==> config.mk <==
export PLATFORM = asap7
export DESIGN_NAME = mu0_sequencer
export DESIGN_NICKNAME = d
export VERILOG_FILES = /design/src/rtl/mu0_sequencer.sv
export SDC_FILE = /design/constraint.sdc
export NUM_CORES = 1
export LEC_CHECK = 0
export BUFFER_PORTS_ARGS = -buffer_cell BUFx2_ASAP7_75t_R
export CAP_MARGIN = 15
export CORE_UTILIZATION = 30
export CORNER = TC
export DETAILED_ROUTE_END_ITERATION = 10
export PLACE_DENSITY = 0.58
export SYNTH_ARGS = -nofsm -noshare
export SYNTH_HDL_FRONTEND = slang
export SYNTH_SLANG_ARGS = --single-unit
==> constraint.sdc <==
# times in ps, capacitances in fF
create_clock -name CLK -period 650 [get_ports CLK]
set_input_delay 97.5 -clock CLK [delete_from_list [all_inputs] [get_ports CLK]]
set_output_delay 97.5 -clock CLK [all_outputs]
set_load 1 [all_outputs]
==> src/rtl/mu0_sequencer.sv <==
// mu0_sequencer: phase sequencer for the MU0 CPU.
// Produces one-hot FETCH/EXEC1/EXEC2 strobes and inserts instruction-memory
// wait cycles during fetch. It halts on STP and supports free-run and
// single-step control. It also keeps saturating cycle and retired-instruction
// counters.
module mu0_sequencer #(
    parameter int unsigned MEM_WAIT = 1,
    parameter int unsigned CNT_W    = 16
) (
    input  logic             CLK,
    input  logic             RESET,
    input  logic             RUN,
    input  logic             STEP,
    input  logic [3:0]       IR_OP,
    input  logic             EXTRA,
    output logic             FETCH,
    output logic             EXEC1,
    output logic             EXEC2,
    output logic             IR_LOAD,
    output logic             HALTED,
    output logic [CNT_W-1:0] CYCLE_CNT,
    output logic [CNT_W-1:0] INSTR_CNT
);

    typedef enum logic [2:0] {
        ST_IDLE  = 3'd0,
        ST_FETCH = 3'd1,
        ST_EXEC1 = 3'd2,
        ST_EXEC2 = 3'd3,
        ST_HALT  = 3'd4
    } state_t;

    localparam logic [3:0]       OP_STP    = 4'b0111;
    localparam logic [3:0]       WAIT_LAST = 4'(MEM_WAIT);
    localparam logic [CNT_W-1:0] CNT_MAX   = {CNT_W{1'b1}};

    state_t           state_q, state_d;
    logic [3:0]       wait_q, wait_d;
    logic             step_q;
    logic [CNT_W-1:0] cycle_q, cycle_d;
    logic [CNT_W-1:0] instr_q, instr_d;
    logic             fetch_q, fetch_d;
    logic             exec1_q, exec1_d;
    logic             exec2_q, exec2_d;
    logic             ir_load_q, ir_load_d;
    logic             halted_q, halted_d;

    logic step_req;
    logic retire;
    logic active;

    assign step_req = STEP & ~step_q;

    // Next-state, wait counter, retire detection and counter updates.
    always_comb begin
        state_d = state_q;
        wait_d  = wait_q;
        retire  = 1'b0;
        unique case (state_q)
            ST_IDLE: begin
                if (RUN || step_req) begin
                    state_d = ST_FETCH;
                    wait_d  = 4'd0;
                end
            end
            ST_FETCH: begin
                // Stay in fetch until the memory latency has elapsed.
                if (wait_q == WAIT_LAST) begin
                    state_d = ST_EXEC1;
                end else begin
                    wait_d = wait_q + 4'd1;
                end
            end
            ST_EXEC1: begin
                if (IR_OP == OP_STP) begin
                    state_d = ST_HALT;
                end else if (EXTRA) begin
                    state_d = ST_EXEC2;
                end else begin
                    retire = 1'b1;
                end
            end
            ST_EXEC2: begin
                retire = 1'b1;
            end
            ST_HALT: begin
                state_d = ST_HALT;
            end
            default: begin
                state_d = ST_IDLE;
            end
        endcase

        // A retiring instruction always completes. RUN only selects what happens next.
        if (retire) begin
            state_d = RUN ? ST_FETCH : ST_IDLE;
            wait_d  = 4'd0;
        end

        active = (state_q == ST_FETCH) || (state_q == ST_EXEC1) || (state_q == ST_EXEC2);

        cycle_d = cycle_q;
        if (active && (cycle_q != CNT_MAX)) begin
            cycle_d = cycle_q + 1'b1;
        end

        instr_d = instr_q;
        if (retire && (instr_q != CNT_MAX)) begin
            instr_d = instr_q + 1'b1;
        end

        // Outputs are registered images of the next state, so they equal a
        // Moore decode of the state register.
        fetch_d   = (state_d == ST_FETCH);
        exec1_d   = (state_d == ST_EXEC1);
        exec2_d   = (state_d == ST_EXEC2);
        halted_d  = (state_d == ST_HALT);
        ir_load_d = (state_d == ST_FETCH) && (wait_d == WAIT_LAST);
    end

    // State, counters and registered strobes. Reset overrides every state.
    always_ff @(posedge CLK) begin
        if (RESET) begin
            state_q   <= ST_IDLE;
            wait_q    <= 4'd0;
            step_q    <= 1'b0;
            cycle_q   <= '0;
            instr_q   <= '0;
            fetch_q   <= 1'b0;
            exec1_q   <= 1'b0;
            exec2_q   <= 1'b0;
            ir_load_q <= 1'b0;
            halted_q  <= 1'b0;
        end else begin
            state_q   <= state_d;
            wait_q    <= wait_d;
            step_q    <= STEP;
            cycle_q   <= cycle_d;
            instr_q   <= instr_d;
            fetch_q   <= fetch_d;
            exec1_q   <= exec1_d;
            exec2_q   <= exec2_d;
            ir_load_q <= ir_load_d;
            halted_q  <= halted_d;
        end
    end

    assign FETCH     = fetch_q;
    assign EXEC1     = exec1_q;
    assign EXEC2     = exec2_q;
    assign IR_LOAD   = ir_load_q;
    assign HALTED    = halted_q;
    assign CYCLE_CNT = cycle_q;
    assign INSTR_CNT = instr_q;

endmodule

==> asap7_excerpts/config.mk <==
# From asap7/config.mk (excerpt)
# The design's config.mk overrides what is set with ?=.
export DONT_USE_CELLS          = *x1p*_ASAP7* *xp*_ASAP7*
export DONT_USE_CELLS          += SDF* ICG*
export IO_PLACER_H             ?= M4
export IO_PLACER_V             ?= M5
export MIN_ROUTING_LAYER       ?= M2
export MIN_CLK_ROUTING_LAYER   ?= M4
export MAX_ROUTING_LAYER       ?= M7
==> asap7_excerpts/tech.lef <==
# From asap7/lef/asap7_tech_1x_201209.lef (excerpt)
LAYER M1
  TYPE ROUTING ;
  DIRECTION VERTICAL ;
  PITCH 0.036 ;
  WIDTH 0.018 ;
END M1
LAYER M2
  TYPE ROUTING ;
  DIRECTION HORIZONTAL ;
  WIDTH 0.018 ;
  PITCH 0.045 0.036 ;
END M2
LAYER M3
  TYPE ROUTING ;
  DIRECTION VERTICAL ;
  PITCH 0.036 ;
  WIDTH 0.018 ;
END M3
LAYER M4
  TYPE ROUTING ;
  DIRECTION HORIZONTAL ;
  PITCH 0.048 ;
  WIDTH 0.024 ;
END M4
LAYER M5
  TYPE ROUTING ;
  DIRECTION VERTICAL ;
  PITCH 0.048 ;
  WIDTH 0.024 ;
END M5
LAYER M6
  TYPE ROUTING ;
  DIRECTION HORIZONTAL ;
  PITCH 0.064 ;
  WIDTH 0.032 ;
END M6
LAYER M7
  TYPE ROUTING ;
  DIRECTION VERTICAL ;
  PITCH 0.064 ;
  WIDTH 0.032 ;
  TYPE ROUTING ;
  DIRECTION VERTICAL ;
END M7
# From asap7/lef/asap7sc7p5t_28_R_1x_220121a.lef (excerpt)
SITE asap7sc7p5t
  CLASS CORE ;
  SIZE 0.054 BY 0.270 ;
END asap7sc7p5t
==> asap7_excerpts/setRC.tcl <==
# From asap7/setRC.tcl (excerpt)
# Resistance in kohm and capacitance in fF, per um of wire. Final timing uses extracted values instead.
set_layer_rc -layer M2 -resistance 4.62311E-02 -capacitance 1.84542E-01
set_layer_rc -layer M3 -resistance 3.63251E-02 -capacitance 1.53955E-01
set_layer_rc -layer M4 -resistance 2.03083E-02 -capacitance 1.89434E-01
set_layer_rc -layer M5 -resistance 1.93005E-02 -capacitance 1.71593E-01
set_layer_rc -layer M6 -resistance 1.18619E-02 -capacitance 1.76146E-01
set_layer_rc -layer M7 -resistance 1.25311E-02 -capacitance 1.47030E-01
set_wire_rc -signal -resistance 3.23151E-02 -capacitance 1.73323E-01
set_wire_rc -clock -resistance 5.13971E-02 -capacitance 1.44549E-01
==> asap7_excerpts/cells.lib <==
/* Excerpt of the cell library that the flow read, with its values unchanged. Cells: for some kinds
   of gate, the type with the most instances after synthesis (run 1). It also covers part of the
   worst setup path after synthesis (run 1). Some of that path's arcs have their delay table, with
   only the index points near the path's slews and loads. Of an arc's conditions, only those that
   set its delay on the path are kept. Units and nominal conditions, the same in each file, are
   given once. Other cells, attributes and tables are omitted. */
/* asap7/lib/NLDM/asap7sc7p5t_INVBUF_RVT_TT_nldm_220122.lib.gz */
library (asap7sc7p5t_INVBUF_RVT_TT_nldm_211120) {
  delay_model : table_lookup;
  capacitive_load_unit (1,ff);
  leakage_power_unit : "1pW";
  time_unit : "1ps";
  voltage_unit : "1V";
  nom_temperature : 25;
  nom_voltage : 0.7;
  operating_conditions (PVT_0P7V_25C) {
    process : 1;
    temperature : 25;
    voltage : 0.7;
  }
  cell (INVx1_ASAP7_75t_R) {
    area : 0.04374;
    leakage_power () {
      value : 51.1588;
    }
    pin (Y) {
      direction : output;
      function : "!A";
      max_capacitance : 46.08;
    }
    pin (A) {
      direction : input;
      capacitance : 0.619928;
    }
  }
}
/* asap7/lib/NLDM/asap7sc7p5t_SEQ_RVT_TT_nldm_220123.lib */
library (asap7sc7p5t_SEQ_RVT_TT_nldm_220123) {
  lu_table_template (delay_template_7x7) {
    variable_1 : input_net_transition;
    variable_2 : total_output_net_capacitance;
  }
  cell (DFFHQNx1_ASAP7_75t_R) {
    area : 0.2916;
    leakage_power () {
      value : 229.737;
    }
    pin (QN) {
      direction : output;
      function : "IQN";
      max_capacitance : 46.08;
      timing () {
        related_pin : "CLK";
        timing_sense : non_unate;
        timing_type : rising_edge;
        cell_fall (delay_template_7x7) {
          index_1 ("5, 10");
          index_2 ("2.88, 5.76, 11.52");
          values ( \
            "58.9449, 71.3712, 92.0028", \
            "60.6831, 73.1098, 93.7363" \
          );
        }
      }
    }
    pin (CLK) {
      direction : input;
      capacitance : 0.474736;
    }
    pin (D) {
      direction : input;
      capacitance : 0.558822;
    }
    ff (IQN,IQNN) {
      clocked_on : "CLK";
      next_state : "!D";
    }
  }
}
/* asap7/lib/NLDM/asap7sc7p5t_SIMPLE_RVT_TT_nldm_211120.lib.gz */
library (asap7sc7p5t_SIMPLE_RVT_TT_nldm_211120) {
  lu_table_template (delay_template_7x7_x1) {
    variable_1 : input_net_transition;
    variable_2 : total_output_net_capacitance;
  }
  cell (AND3x1_ASAP7_75t_R) {
    area : 0.08748;
    leakage_power () {
      value : 100.76;
    }
    pin (Y) {
      direction : output;
      function : "(A * B * C)";
      max_capacitance : 46.08;
    }
    pin (A) {
      direction : input;
      capacitance : 0.589755;
    }
    pin (B) {
      direction : input;
      capacitance : 0.553015;
    }
    pin (C) {
      direction : input;
      capacitance : 0.55229;
    }
  }
  cell (NOR2x2_ASAP7_75t_R) {
    area : 0.1458;
    pin (Y) {
      direction : output;
      function : "(!A * !B)";
      max_capacitance : 92.16;
      timing () {
        related_pin : "B";
        timing_sense : negative_unate;
        timing_type : combinational;
        cell_rise (delay_template_7x7_x1) {
          index_1 ("20, 40, 80");
          index_2 ("1.44, 2.88, 5.76");
          values ( \
            "12.4282, 16.01, 21.7877", \
            "15.8227, 20.4957, 27.949", \
            "20.1114, 26.5314, 36.6688" \
          );
        }
      }
    }
    pin (A) {
      direction : input;
      capacitance : 1.93079;
    }
    pin (B) {
      direction : input;
      capacitance : 2.05083;
    }
  }
  cell (OR3x1_ASAP7_75t_R) {
    area : 0.08748;
    leakage_power () {
      value : 98.7865;
    }
    pin (Y) {
      direction : output;
      function : "(A) + (B) + (C)";
      max_capacitance : 46.08;
    }
    pin (A) {
      direction : input;
      capacitance : 0.591509;
    }
    pin (B) {
      direction : input;
      capacitance : 0.553062;
    }
    pin (C) {
      direction : input;
      capacitance : 0.553348;
    }
  }
  cell (OR3x2_ASAP7_75t_R) {
    area : 0.10206;
    pin (Y) {
      direction : output;
      function : "(A) + (B) + (C)";
      max_capacitance : 92.16;
      timing () {
        related_pin : "B";
        timing_sense : positive_unate;
        timing_type : combinational;
        cell_fall (delay_template_7x7_x1) {
          index_1 ("20, 40");
          index_2 ("1.44, 2.88");
          values ( \
            "37.7936, 41.9452", \
            "42.6835, 46.7935" \
          );
        }
      }
    }
    pin (A) {
      direction : input;
      capacitance : 0.59146;
    }
    pin (B) {
      direction : input;
      capacitance : 0.551112;
    }
    pin (C) {
      direction : input;
      capacitance : 0.58047;
    }
  }
  cell (XNOR2x1_ASAP7_75t_R) {
    area : 0.17496;
    pin (Y) {
      direction : output;
      function : "(A * B) + (!A * !B)";
      max_capacitance : 46.08;
      timing () {
        related_pin : "B";
        timing_sense : positive_unate;
        timing_type : combinational;
        when : "A";
        cell_fall (delay_template_7x7_x1) {
          index_1 ("20, 40");
          index_2 ("1.44, 2.88");
          values ( \
            "25.1206, 29.5674", \
            "30.9651, 35.5032" \
          );
        }
      }
    }
    pin (A) {
      direction : input;
      capacitance : 1.51956;
    }
    pin (B) {
      direction : input;
      capacitance : 1.51635;
    }
  }
}
# After elaboration in Yosys (flattened, before gate mapping)
# Cells that the tools add are included.
# Widths: inputs -> output; s select.
[totals] romBits=0 output_inout_bits=37 inputBits=9 latchBits=0 mem_count=0 regBits=45 ram_bits=0 elab_cells=49
[classes] n_lt_le_gt_ge=0 n_eq_ne=13 shifts=0 n_bitwise=2 muxes=14 n_reduce_logical=7 div=0 multipliers=0 addsub=3
[ops] op="$add 16x1->16 const B" count=2
[ops] op="$ne 16x16->1 const B" count=2
[ops] op="$mux 3" count=5
[ops] op="$pmux 3 s5" count=1
[ops] op="$eq 3x2->1 const B" count=4
[ops] op="$mux 4" count=3
[ops] op="$eq 4x1->1 const B" count=2
[ops] op="$pmux 4 s2" count=1
[ops] op="$eq 3x1->1 const B" count=2
[ops] op="$eq 3x3->1 const B" count=2
[ops] op="$add 4x1->4 const B" count=1
[ops] op="$eq 4x3->1 const B" count=1
[ops] op="$logic_and 1x1->1" count=3
[ops] op="$logic_not 3->1" count=1
[ops] op="$logic_or 1x1->1" count=3
[ops] op="$mux 1" count=3
[ops] op="$pmux 1 s2" count=1
[ops] op="$and 1x1->1" count=1
[ops] op="$not 1->1" count=1

# Longest topological paths before layout
# Gate-level depths: netlist (run 1).
[logic_depth] word_depth=8 ltp_mapped=8 depth_no_buf=6

# Worst setup path before layout (run 1)
# No wires, ideal clock.
[synth_timing] path_kind="register to register" from="reg cycle_q[2], in the netlist CYCLE_CNT[2]" to="reg cycle_q[11], in the netlist CYCLE_CNT[11]" path_buffers=0 setup_ps=20.3 period_less_slack_ps=325.0 path_stages_with_launch=7 required_time_ps=629.7 t_arrival_ps=304.8 slack_ps=325.0 cell_sequence="DFFHQNx1 > OR5x1 > OR5x2 > OR3x2 > OR3x1 > XNOR2x1 > NOR2x2"
[synth_via] elab_chain_len=2 elab_cells_between_ends=3 cone_classes="add/sub (1); eq/ne (1); reduce/logical (1)"
[synth_rtl] item="from (decl)" line_no="40" source="logic [CNT_W-1:0] cycle_q, cycle_d;"
[synth_rtl] item="from (signal assigned)" line_no="138" source="cycle_q <= cycle_d;"
[synth_rtl] item="branches (longest 2 deep; another with $add 16x1->16)"
# Parallel ways; which one is timed is not known.
# A chain may end at the register's enable or synchronous reset.

# Final worst setup path (run 1)
# Ends and elaborated chain as after synthesis.

# The excerpt's cells in the synthesized netlist (run 1)
[synth_cell_usage] cell="INVx1" count=49 area_um2=2.143
[synth_cell_usage] cell="DFFHQNx1" count=44 area_um2=12.830
[synth_cell_usage] cell="AND3x1" count=21 area_um2=1.837
[synth_cell_usage] cell="OR3x1" count=17 area_um2=1.487
[synth_cell_usage] cell="XNOR2x1" count=2 area_um2=0.350
[synth_cell_usage] cell="NOR2x2" count=1 area_um2=0.146
[synth_cell_usage] cell="OR3x2" count=1 area_um2=0.102
[synth_cell_usage] cell="other types (22)" count=127 area_um2=13.049
[synth_cell_usage] cell="total" count=262 area_um2=31.945

# Slew, load and delay along the worst setup path after synthesis (run 1)
# No wires, ideal clock.
[synth_path_start] path_kind="register to register" launch_clk_at_ps=0.0
[synth_arcs] cell="DFFHQNx1" pins="CLK -> QN" edge_in_out="rise -> fall" input_transition_ps=0.0 load_fF=3.84 cell_delay_ps=61.4
[synth_arcs] cell="OR5x1" pins="A -> Y" edge_in_out="fall -> fall" input_transition_ps=41.0 load_fF=2.64 cell_delay_ps=55.7
[synth_arcs] cell="OR5x2" pins="E -> Y" edge_in_out="fall -> fall" input_transition_ps=30.0 load_fF=4.21 cell_delay_ps=69.3
[synth_arcs] cell="OR3x2" pins="B -> Y" edge_in_out="fall -> fall" input_transition_ps=30.5 load_fF=2.57 cell_delay_ps=43.6
[synth_arcs] cell="OR3x1" pins="C -> Y" edge_in_out="fall -> fall" input_transition_ps=18.6 load_fF=2.06 cell_delay_ps=37.0
[synth_arcs] cell="XNOR2x1" pins="B -> Y" edge_in_out="fall -> fall" input_transition_ps=21.1 load_fF=2.04 cell_delay_ps=27.3
[synth_arcs] cell="NOR2x2" pins="B -> Y" edge_in_out="fall -> rise" input_transition_ps=21.7 load_fF=0.56 cell_delay_ps=10.5
[synth_capture] t_arrival_ps=304.8 required_time_ps=629.7 slack_ps=325.0

==> impl_results.md, run 1 <==
- R2R setup slack: 311 ps
- Drt total wl: 570 µm
- Hold path cells: 1
- H-tree depth: 2
- Post-CTS Setup Inserts: 0
- Ordered list of cells on the worst path: OR5x1 > OR5x2 > OR3x2 > OR3x1 > XNOR2x1 > NOR2x2
- Min-Delay Startpoint: INSTR_CNT[15]$_SDFFE_PP0P_
- Setup Total Neg Slack: 0 ps
- Layout area overhead: 16.6%
- Initial DRC count: 45
- Post-DP HPWL: 423 µm
- Via count: 2253
- First-pass GRT wire length: 948 µm
- Max VDD drop: 1.03 mV
- Tot GR Track Use: 0.0474
- Core Box Area: 102 µm²
- RSZ-0062 raised after global routing: no
- Status: finished clean
- Crit Path Class: reg2reg
- Die Span X: 12.3 µm
- Async SR Flop Fraction: 0
- Placed insts: 371
- CP startpoint kind: register
- Post-synthesis register bit count: 44
- Final nets: 313
- Vias in the first global route: 2114
- Crit path time final: 339 ps
- PD cells: 3810 nW/µm²
- Worst Clk Skew: 5.48 ps
- End of the worst hold path: INSTR_CNT[15]$_SDFFE_PP0P_
- # DRC: 0
- Root Buffer: BUFx2
- Post-cts resize count: 0
- Largest net degree at the start of global routing: 34
- Worst slew pin tran: 221 ps
- Fin. Hold Viols: 0
- Max Freq: 2.95 GHz
- Yosys top cell area share: 0.402
- Reg2Reg Launch Point: CYCLE_CNT[2]$_SDFFE_PP0P_
- Drt wl/cell: 1.51 µm
- Arr. time, crit path: 382 ps
- Layout cell share with drive strength beyond 1: 0.326
- Sequential share of the synthesized area: 0.402
- Synth Cell Area: 31.9 µm²
- Largest cells by area after synthesis: DFFHQNx1, INVx1, AND3x1, OR3x1, AND2x2
- Area leader, netlist: DFFHQNx1
- Gpl congestion: 0.517
- First drt pass iteration count: 3
- Relative slew slack: 0.309
- CTS Buf Count: 5
- Syn avg cell area: 0.122 µm²
- Cells after synthesis: 262
- Synth Warn #: 1
- Ant diodes: 0
- Synth top cells by count: INVx1, DFFHQNx1, AND3x1
- Crit path buf inv count: 0
- CP Max Fanout: 5
- CTS Buffer Depth: 2
- Max-slew violations: 0
- Die height: 12.3 µm
- Tcrit/Tclk final: 0.521
- Worst reg2reg path depth: 6
- Via density: 5.96
- Reg clk slew, reported paths: 36 ps
- Row count: 37
- Initial Utilization: 0.312
- Cts hold-fix bufs: 0
- Number of max-cap violations: 0
- Total clock sinks: 44
- Worst path top cell family by delay: simple AND/OR/NAND/NOR gates
- CTS tree: built
- Post-DRT Antenna Nets: 0
- # IOs: 46
- Post-synthesis cell type count: 29
- Crit-path slowest cell: DFFHQNx1
- Later-pin clock latency in the skew report: 55 ps
- Critical path endpoint category: register
- Overflow after GRT: 0
- Setup Viol. Count Final: 0
- Full die area: 152 µm²
- Non-Filler Instances: 378
- Count leader, synth: INVx1
- Worst R2R End: CYCLE_CNT[11]$_SDFFE_PP0P_
- Port buffer count: 45
- Max incr delay on CP: 74 ps
- Worst min path class: reg2reg
- Post-synth net total: 271
- Synth Flop Type: DFFHQNx1
- CP required: 693 ps
- Leak Pwr: 34.3 nW
[per-layer routing]
metal	global-route usage	up-vias	routed length (µm)
M1	-	950	-
M2	0.109	1179	246
M3	0.0852	92	252
M4	0.0217	32	45
M5	0.0175	0	26
M6	0	0	0
M7	0	-	0
[sequential cells by signal, summed over array words and instances, names as in the netlist]
| signal | count |
|---|---|
| INSTR_CNT | 16 |
| step_q | 1 |
| EXEC1 | 1 |
| EXEC2 | 1 |
| IR_LOAD | 1 |
| state_q | 3 |
| CYCLE_CNT | 16 |
| wait_q | 4 |
| FETCH | 1 |
[cell usage in the layout, fill, tap and decap left out, types with 4 or more instances in the layout]
master and instances:
AND3x1 21, NOR2x1 10, OA211x2 6, OR3x1 17, DFFHQNx1 44, INVx1 49, BUFx2 50, NAND2x1 14
AND2x2 15, XNOR2x2 7, AO21x1 11, OAI21x1 9, OA21x2 7, OR5x1 5, OR2x2 6, AND4x1 4
OR4x1 10
[worst max-delay path by stage]
| stage | start | endpoint | slack (ps) | depth (start not counted) |
|---|---|---|---|---|
| floorplan | CYCLE_CNT[2]$_SDFFE_PP0P_ | CYCLE_CNT[11]$_SDFFE_PP0P_ | 325 | 6 |
| global placement | RESET | IR_LOAD$_SDFF_PP0_ | 271 | 5 |
| detailed placement | RESET | IR_LOAD$_SDFF_PP0_ | 266 | 5 |
| CTS | CYCLE_CNT[2]$_SDFFE_PP0P_ | CYCLE_CNT[11]$_SDFFE_PP0P_ | 312 | 6 |
| global route | state_q[2]$_SDFF_PP0_ | INSTR_CNT[3]$_SDFFE_PP0P_ | 302 | 6 |
| finish | CYCLE_CNT[2]$_SDFFE_PP0P_ | CYCLE_CNT[11]$_SDFFE_PP0P_ | 311 | 6 |
[layout make-up]
class / instances / area [µm²]
Fill cell: 543 / 65.3
Multi-Input combinational cell: 159 / 16.2
Sequential cell: 44 / 12.8
Timing Repair Buffer: 45 / 3.28
Tap cell: 74 / 2.16
Inverter: 49 / 2.14
Clock buffer: 7 / 0.598
[worst reg2reg max path, stage delays in order (launching register included)]
cell and delay [ps]:
DFFHQNx1 74, OR5x1 59, OR5x2 71, OR3x2 46, OR3x1 39, XNOR2x1 28, NOR2x2 11
[metrics by stage]
step / setup slack (ps) / cell area, µm² / hold WS (ps) / utilization / total power, W
after floorplan: 325 / 31.9 / 54.4 / - / 0.000104
after global placement: 271 / 36.6 / 58.4 / 0.357 / 0.000107
after detailed placement: 266 / 36.6 / 57.8 / 0.357 / 0.000107
after CTS: 312 / 37.2 / 55.5 / 0.363 / 0.000143
after global routing: 302 / 37.2 / 53.5 / 0.363 / 0.000146
final: 311 / 37.2 / 56.1 / 0.363 / 0.000142
[where the power goes]
group	switching, W	leakage (nW)	internal [W]
clock	0.0000246	0.614	0.0000135
sequential	0.00000307	9.67	0.0000827
combinational	0.00000932	24.0	0.00000856
total	0.0000370	34.3	0.000105
[cells by family (layout without fill, tap and decap cells)]
logic type | after synthesis | after routing | synth area share
xor+xnor | 10 | 10 | 0.0511
compound gates | 38 | 38 | 0.130
simple gates | 111 | 111 | 0.327
buf+inv | 59 | 101 | 0.0904
flops | 44 | 44 | 0.402
(Power assumes the default switching activity.)
==> inputs of run 2 (changes only) <==
--- a/config.mk
+++ b/config.mk
@@ -10,7 +10,7 @@
 export CORE_UTILIZATION = 30
 export CORNER = TC
 export DETAILED_ROUTE_END_ITERATION = 10
-export PLACE_DENSITY = 0.58
+export PLACE_DENSITY = 0.6
 export SYNTH_ARGS = -nofsm -noshare
 export SYNTH_HDL_FRONTEND = slang
 export SYNTH_SLANG_ARGS = --single-unit
==> constraint.sdc (replaced) <==
# times in ps, capacitances in fF
create_clock -name CLK -period 310 [get_ports CLK]
set_input_delay 46.5 -clock CLK [delete_from_list [all_inputs] [get_ports CLK]]
set_output_delay 46.5 -clock CLK [all_outputs]
set_load 1 [all_outputs]
==> run 2 against run 1 <==
Against the previous run:
- clock skew increased by 0.54 ps
- clock-buffer cell count unchanged
- via count increased by 3.2%
- cell count increased by 6.6%
- sequential power increased by 110%
- largest power group unchanged
- highest routed layer unchanged
==> impl_results.md, run 2 (same netlist as run 1, synthesis figures left out) <==
- Final nets: 337
- RSZ-0062 raised after global routing: no
- Via density: 5.77
- CP startpoint kind: register
- Setup Viol. Count Final: 0
- M3 Usage GRT: 0.0854
- Overflow after GRT: 0
- Worst setup margin: 11.7 ps
- Initial DRC count: 32
- Worst setup startpoint: CYCLE_CNT[6]$_SDFFE_PP0P_
- Max Freq: 3.35 GHz
- Full die area: 152 µm²
- Crit Path Class: reg2reg
- CTS tree: built
- Max-slew violations: 0
- Relative slew slack: 0.755
- M4 usage: 0.0204
- Most frequent cells in the layout: BUFx2, INVx1, DFFHQNx1, BUFx3, AND3x1
- PD cells: 8530 nW/µm²
- Post-DP HPWL: 444 µm
- GR Util M2: 0.112
- Post-cts resize count: 0
- Die Span X: 12.3 µm
- CTS Buffer Depth: 2
- Crit path buf inv count: 0
- CTS Buf Count: 5
- Core Box Area: 102 µm²
- Leak Pwr: 39.9 nW
- H-tree depth: 2
- First drt pass iteration count: 4
- Post-route cell area: 39.8 µm²
- Post-DRT Antenna Nets: 0
- Total clock sinks: 44
- Worst min path class: in2reg
- Layer with the highest usage: M2
- Tot GR Track Use: 0.0471
- Layout area overhead: 24.6%
- Post-CTS Setup Inserts: 0
- # DRC: 0
- Largest net degree at the start of global routing: 33
- Crit-path slowest cell: DFFHQNx1
- Critical path endpoint category: register
- Drt total wl: 574 µm
- Filler Cells Inserted: 522
- Cts hold-fix bufs: 0
- Commonest non-fill, non-tap cell in the layout: BUFx2
- CP required: 354 ps
- Layout cell share with drive strength beyond 1: 0.377
- # IOs: 46
- Drt wl/cell: 1.42 µm
- Reg clk slew, reported paths: 44 ps
- Crit path time final: 298 ps
- Worst Clk Skew: 6.02 ps
- Reg2Reg Launch Point: CYCLE_CNT[6]$_SDFFE_PP0P_
- Root Buffer: BUFx2
- Ordered list of cells on the worst path: OR5x1 > OR5x2 > OAI21x1 > OR4x2 > XNOR2x1 > AND2x2
- Via count: 2326
- Vias in the first global route: 2226
- Initial Utilization: 0.312
- Setup WS pre-CTS: 11.1 ps
- Worst slew pin tran: 78.5 ps
- Gpl congestion: 0.545
- Number of max-cap violations: 0
- Placed cell areas: 38.7 µm²
- First-pass GRT wire length: 953 µm
- Ant diodes: 0
- Tcrit/Tclk final: 0.962
- Port buffer count: 45
- Fin. Hold Viols: 0
- Max incr delay on CP: 61 ps
- Worst path top cell family by delay: simple AND/OR/NAND/NOR gates
- Row count: 37
- Arr. time, crit path: 342 ps
- Status: finished clean
- Die height: 12.3 µm
- CP Max Fanout: 7
- Min-Delay Startpoint: STEP
- Later-pin clock latency in the skew report: 56 ps
- Max VDD drop: 2.28 mV
-- run 2: cell count changes in the layout (fill, tap and decap cells not counted) --
cell    previous run  this run
BUFx4f             2         0
BUFx24             0         1
INVx3              0         1
BUFx10             0         1
BUFx3              0        24
-- run 2: layout make-up --
type / instances / area [µm²] / area share
Clock buffer: 7 / 1.01 / 0.0253
Clock inverter: 1 / 0.0729 / 0.00183
Inverter: 49 / 2.14 / 0.0538
Multi-Input combinational cell: 159 / 16.2 / 0.408
Sequential cell: 44 / 12.8 / 0.322
Tap cell: 74 / 2.16 / 0.0542
Timing Repair Buffer: 69 / 5.38 / 0.135
-- run 2: per-layer routing --
| metal | vias up | routed length (µm) |
|---|---|---|
| M7 | - | 0 |
| M6 | 0 | 0 |
| M5 | 0 | 25 |
| M4 | 29 | 48 |
| M3 | 97 | 245 |
| M2 | 1200 | 255 |
| M1 | 1000 | - |
-- run 2: power by group --
group / leakage, nW / switching, W / internal, W
clock: 1.44 / 0.0000570 / 0.0000632
sequential: 9.67 / 0.00000403 / 0.000173
combinational: 28.8 / 0.0000222 / 0.0000199
-- run 2: worst paths after layout --
check / slack, ps / cells after the start / to
hold reg to reg: 55 / 1 / INSTR_CNT[15]$_SDFFE_PP0P_
setup reg to reg: 12 / 6 / CYCLE_CNT[5]$_SDFFE_PP0P_
setup / recovery: 12 / 6 / CYCLE_CNT[5]$_SDFFE_PP0P_
hold / removal: 4 / 2 / step_q$_SDFF_PP0_
-- run 2: per-stage QoR --
| step | TNS, ps | instances | util | total power [W] | hold WS [ps] |
|---|---|---|---|---|---|
| floorplan | -21.0 | 262 | - | 0.000219 | 53.5 |
| global placement | 0 | 394 | 0.377 | 0.000227 | 56.9 |
| detailed placement | 0 | 394 | 0.377 | 0.000227 | 56.9 |
| CTS | 0 | 402 | 0.388 | 0.000342 | 3.46 |
| global route | 0 | 403 | 0.388 | 0.000350 | 2.31 |
| finish | 0 | 403 | 0.388 | 0.000340 | 3.67 |
-- run 2: worst reg2reg max path, delay by kind of cell, from the launching register on --
family | cells | stage delay (ps)
DFF | 1 | 61
and+or+nand+nor | 4 | 167
AOI/OAI and AO/OA | 1 | 37
xor gates and xnor gates | 1 | 22
==> inputs of run 3 (changes only) <==
--- a/config.mk
+++ b/config.mk
@@ -10,6 +10,8 @@
 export CORE_UTILIZATION = 30
 export CORNER = TC
 export DETAILED_ROUTE_END_ITERATION = 10
+export GPL_ROUTABILITY_DRIVEN = 0
+export GPL_TIMING_DRIVEN = 0
 export PLACE_DENSITY = 0.6
 export SYNTH_ARGS = -nofsm -noshare
 export SYNTH_HDL_FRONTEND = slang
==> run 3 against run 2 <==
Against the previous run:
- total power increased by 7.5%
- utilization decreased by 0.071 points
- hold slack got worse by 0.27 ps
- first-iteration DRC count increased by 63%
- routed wire length increased by 9.2%
- design area decreased by 0.18%
- clock-buffer cell count increased by 1
- combinational power increased by 3%
- global-route usage increased by 0.40 points
- largest power group unchanged
==> impl_results.md, run 3 (same netlist as run 1, synthesis figures left out) <==
- Crit Path Class: reg2reg
- NetSw: 0.0000859 W
- Total clock sinks: 44
- Ordered list of cells on the worst path: OR5x1 > OR5x2 > OR3x2 > OR3x1 > XNOR2x1 > NOR2x2
- Min-Delay Startpoint: STEP
- Sw Share: 0.235
- CTS tree: built
- Worst min path class: in2reg
- Later-pin clock latency in the skew report: 57 ps
- Non-Filler Instances: 399
- CP required: 356 ps
- Critical path endpoint category: register
- Setup Total Neg Slack: 0 ps
- Port buffer count: 44
- End of the worst hold path: step_q$_SDFF_PP0_
- Via count: 2405
- Worst setup startpoint: CYCLE_CNT[4]$_SDFFE_PP0P_
- Reg2Reg Launch Point: CYCLE_CNT[4]$_SDFFE_PP0P_
- CP Max Fanout: 4
- Full die area: 152 µm²
- Worst slew pin tran: 59.1 ps
- Register area: 12.8 µm²
- Flop pwr share: 0.484
- Number of max-cap violations: 0
- Initial Utilization: 0.312
- First drt pass iteration count: 4
- # DRC: 0
- Worst Clk Skew: 5.85 ps
- # IOs: 46
- Total power: 0.000365 W
- First-pass GRT wire length: 1.01 mm
- Comb pwr share: 0.118
- H-tree depth: 2
- Setup Viol. Count Final: 0
- Post-DRT Antenna Nets: 0
- Clock power share: 0.398
- Relative slew slack: 0.815
- Crit path time final: 301 ps
- Hold path cells: 2
- CTS Buf Count: 5
- M3 Routed Length: 288 µm
- Leak Pwr: 39.2 nW
- Initial DRC count: 52
- Drt total wl: 627 µm
- Row count: 37
- Filler Cells Inserted: 553
- Max incr delay on CP: 61 ps
- Status: finished clean
- Tot GR Track Use: 0.0511
- R2R setup slack: 9 ps
- Worst reg2reg path depth: 6
- Internal cell power: 0.000279 W
- Multi-input logic area: 16.3 µm²
- Most frequent cells in the layout: BUFx2, INVx1, DFFHQNx1, AND3x1, OR3x1
- Die Span X: 12.3 µm
- RSZ-0062 raised after global routing: no
- Max-slew violations: 0
- Top sig layer: M5
- Layout cell share with drive strength beyond 1: 0.378
- Cts hold-fix bufs: 0
- Via density: 6.03
- Arr. time, crit path: 348 ps
- Ant diodes: 0
- Core Box Area: 102 µm²
- Placed insts: 380
- Commonest non-fill, non-tap cell in the layout: BUFx2
- Max VDD drop: 3.40 mV
- M4 WL: 55 µm
- Overflow after GRT: 0
- Max Freq: 3.32 GHz
- CTS Buffer Depth: 2
- Crit-path slowest cell: DFFHQNx1
- Worst R2R End: CYCLE_CNT[11]$_SDFFE_PP0P_
- Fin. Hold Viols: 0
- Root Buffer: BUFx2
- Tcrit/Tclk final: 0.972
- CP startpoint kind: register
- Die height: 12.3 µm
- M2 WL: 261 µm
- Final nets: 333
- Vias in the first global route: 2310
- Post-DP HPWL: 464 µm
- Reg clk slew, reported paths: 43 ps
- Drt wl/cell: 1.57 µm
- PD cells: 9190 nW/µm²
- Largest net degree at the start of global routing: 15
- Layout area overhead: 24.4%
[run 3: per-stage QoR]
stage | cell area, µm² | utilization | hold WS, ps | setup slack (ps)
floorplan | 31.9 | - | 53.5 | -13.2
global placement | 37.3 | 0.364 | 56.8 | -24.3
detailed placement | 37.3 | 0.364 | 57.5 | -25.6
CTS | 39.4 | 0.384 | 2.54 | 2.40
global route | 39.7 | 0.388 | 1.32 | 1.41
finish | 39.7 | 0.388 | 3.40 | 8.54
[run 3: metal layers]
layer / global-route usage / vias to the layer above
M2: 0.116 / 1264
M7: 0 / -
M4: 0.0214 / 29
M3: 0.0982 / 119
M5: 0.0148 / 0
M1: - / 993
M6: 0 / 0
[run 3: critical path: cells and delay by family (launching register included)]
| kind | cells | cell delay, ps |
|---|---|---|
| XOR/XNOR | 1 | 28 |
| flip-flops | 1 | 61 |
| AND/OR/NAND/NOR | 5 | 202 |
[run 3: how the worst max path moves through the flow]
stage	to	depth (start not counted)
3_3_place_gp	CYCLE_CNT[11]$_SDFFE_PP0P_	6
5_1_grt	CYCLE_CNT[11]$_SDFFE_PP0P_	6
6_report	CYCLE_CNT[11]$_SDFFE_PP0P_	6
3_5_place_dp	CYCLE_CNT[11]$_SDFFE_PP0P_	6
2_1_floorplan	CYCLE_CNT[11]$_SDFFE_PP0P_	6
4_1_cts	CYCLE_CNT[11]$_SDFFE_PP0P_	6
[run 3: what timing repair did]
action,CTS,global route
pin swaps,2,6
gates resized for setup,2,3
setup buffers,8,3
endpoints found under the setup margin,14,4
[run 3: final cells by class]
type	instances	share of cell area
Multi-Input combinational cell	159	0.410
Sequential cell	44	0.323
Timing Repair Buffer	55	0.105
Inverter	49	0.0543
Tap cell	74	0.0543
Clock buffer	8	0.0341
Buffer	10	0.0194
[run 3: power by group through the flow]
| stage | logic (W) | registers [W] | clock network [W] |
|---|---|---|---|
| after global routing | 0.0000460 | 0.000177 | 0.000152 |
| after floorplan | 0.0000344 | 0.000184 | 0 |
| after detailed placement | 0.0000430 | 0.000185 | 0 |
| after global placement | 0.0000429 | 0.000185 | 0 |
| after CTS | 0.0000433 | 0.000177 | 0.000147 |
| final | 0.0000432 | 0.000177 | 0.000145 |
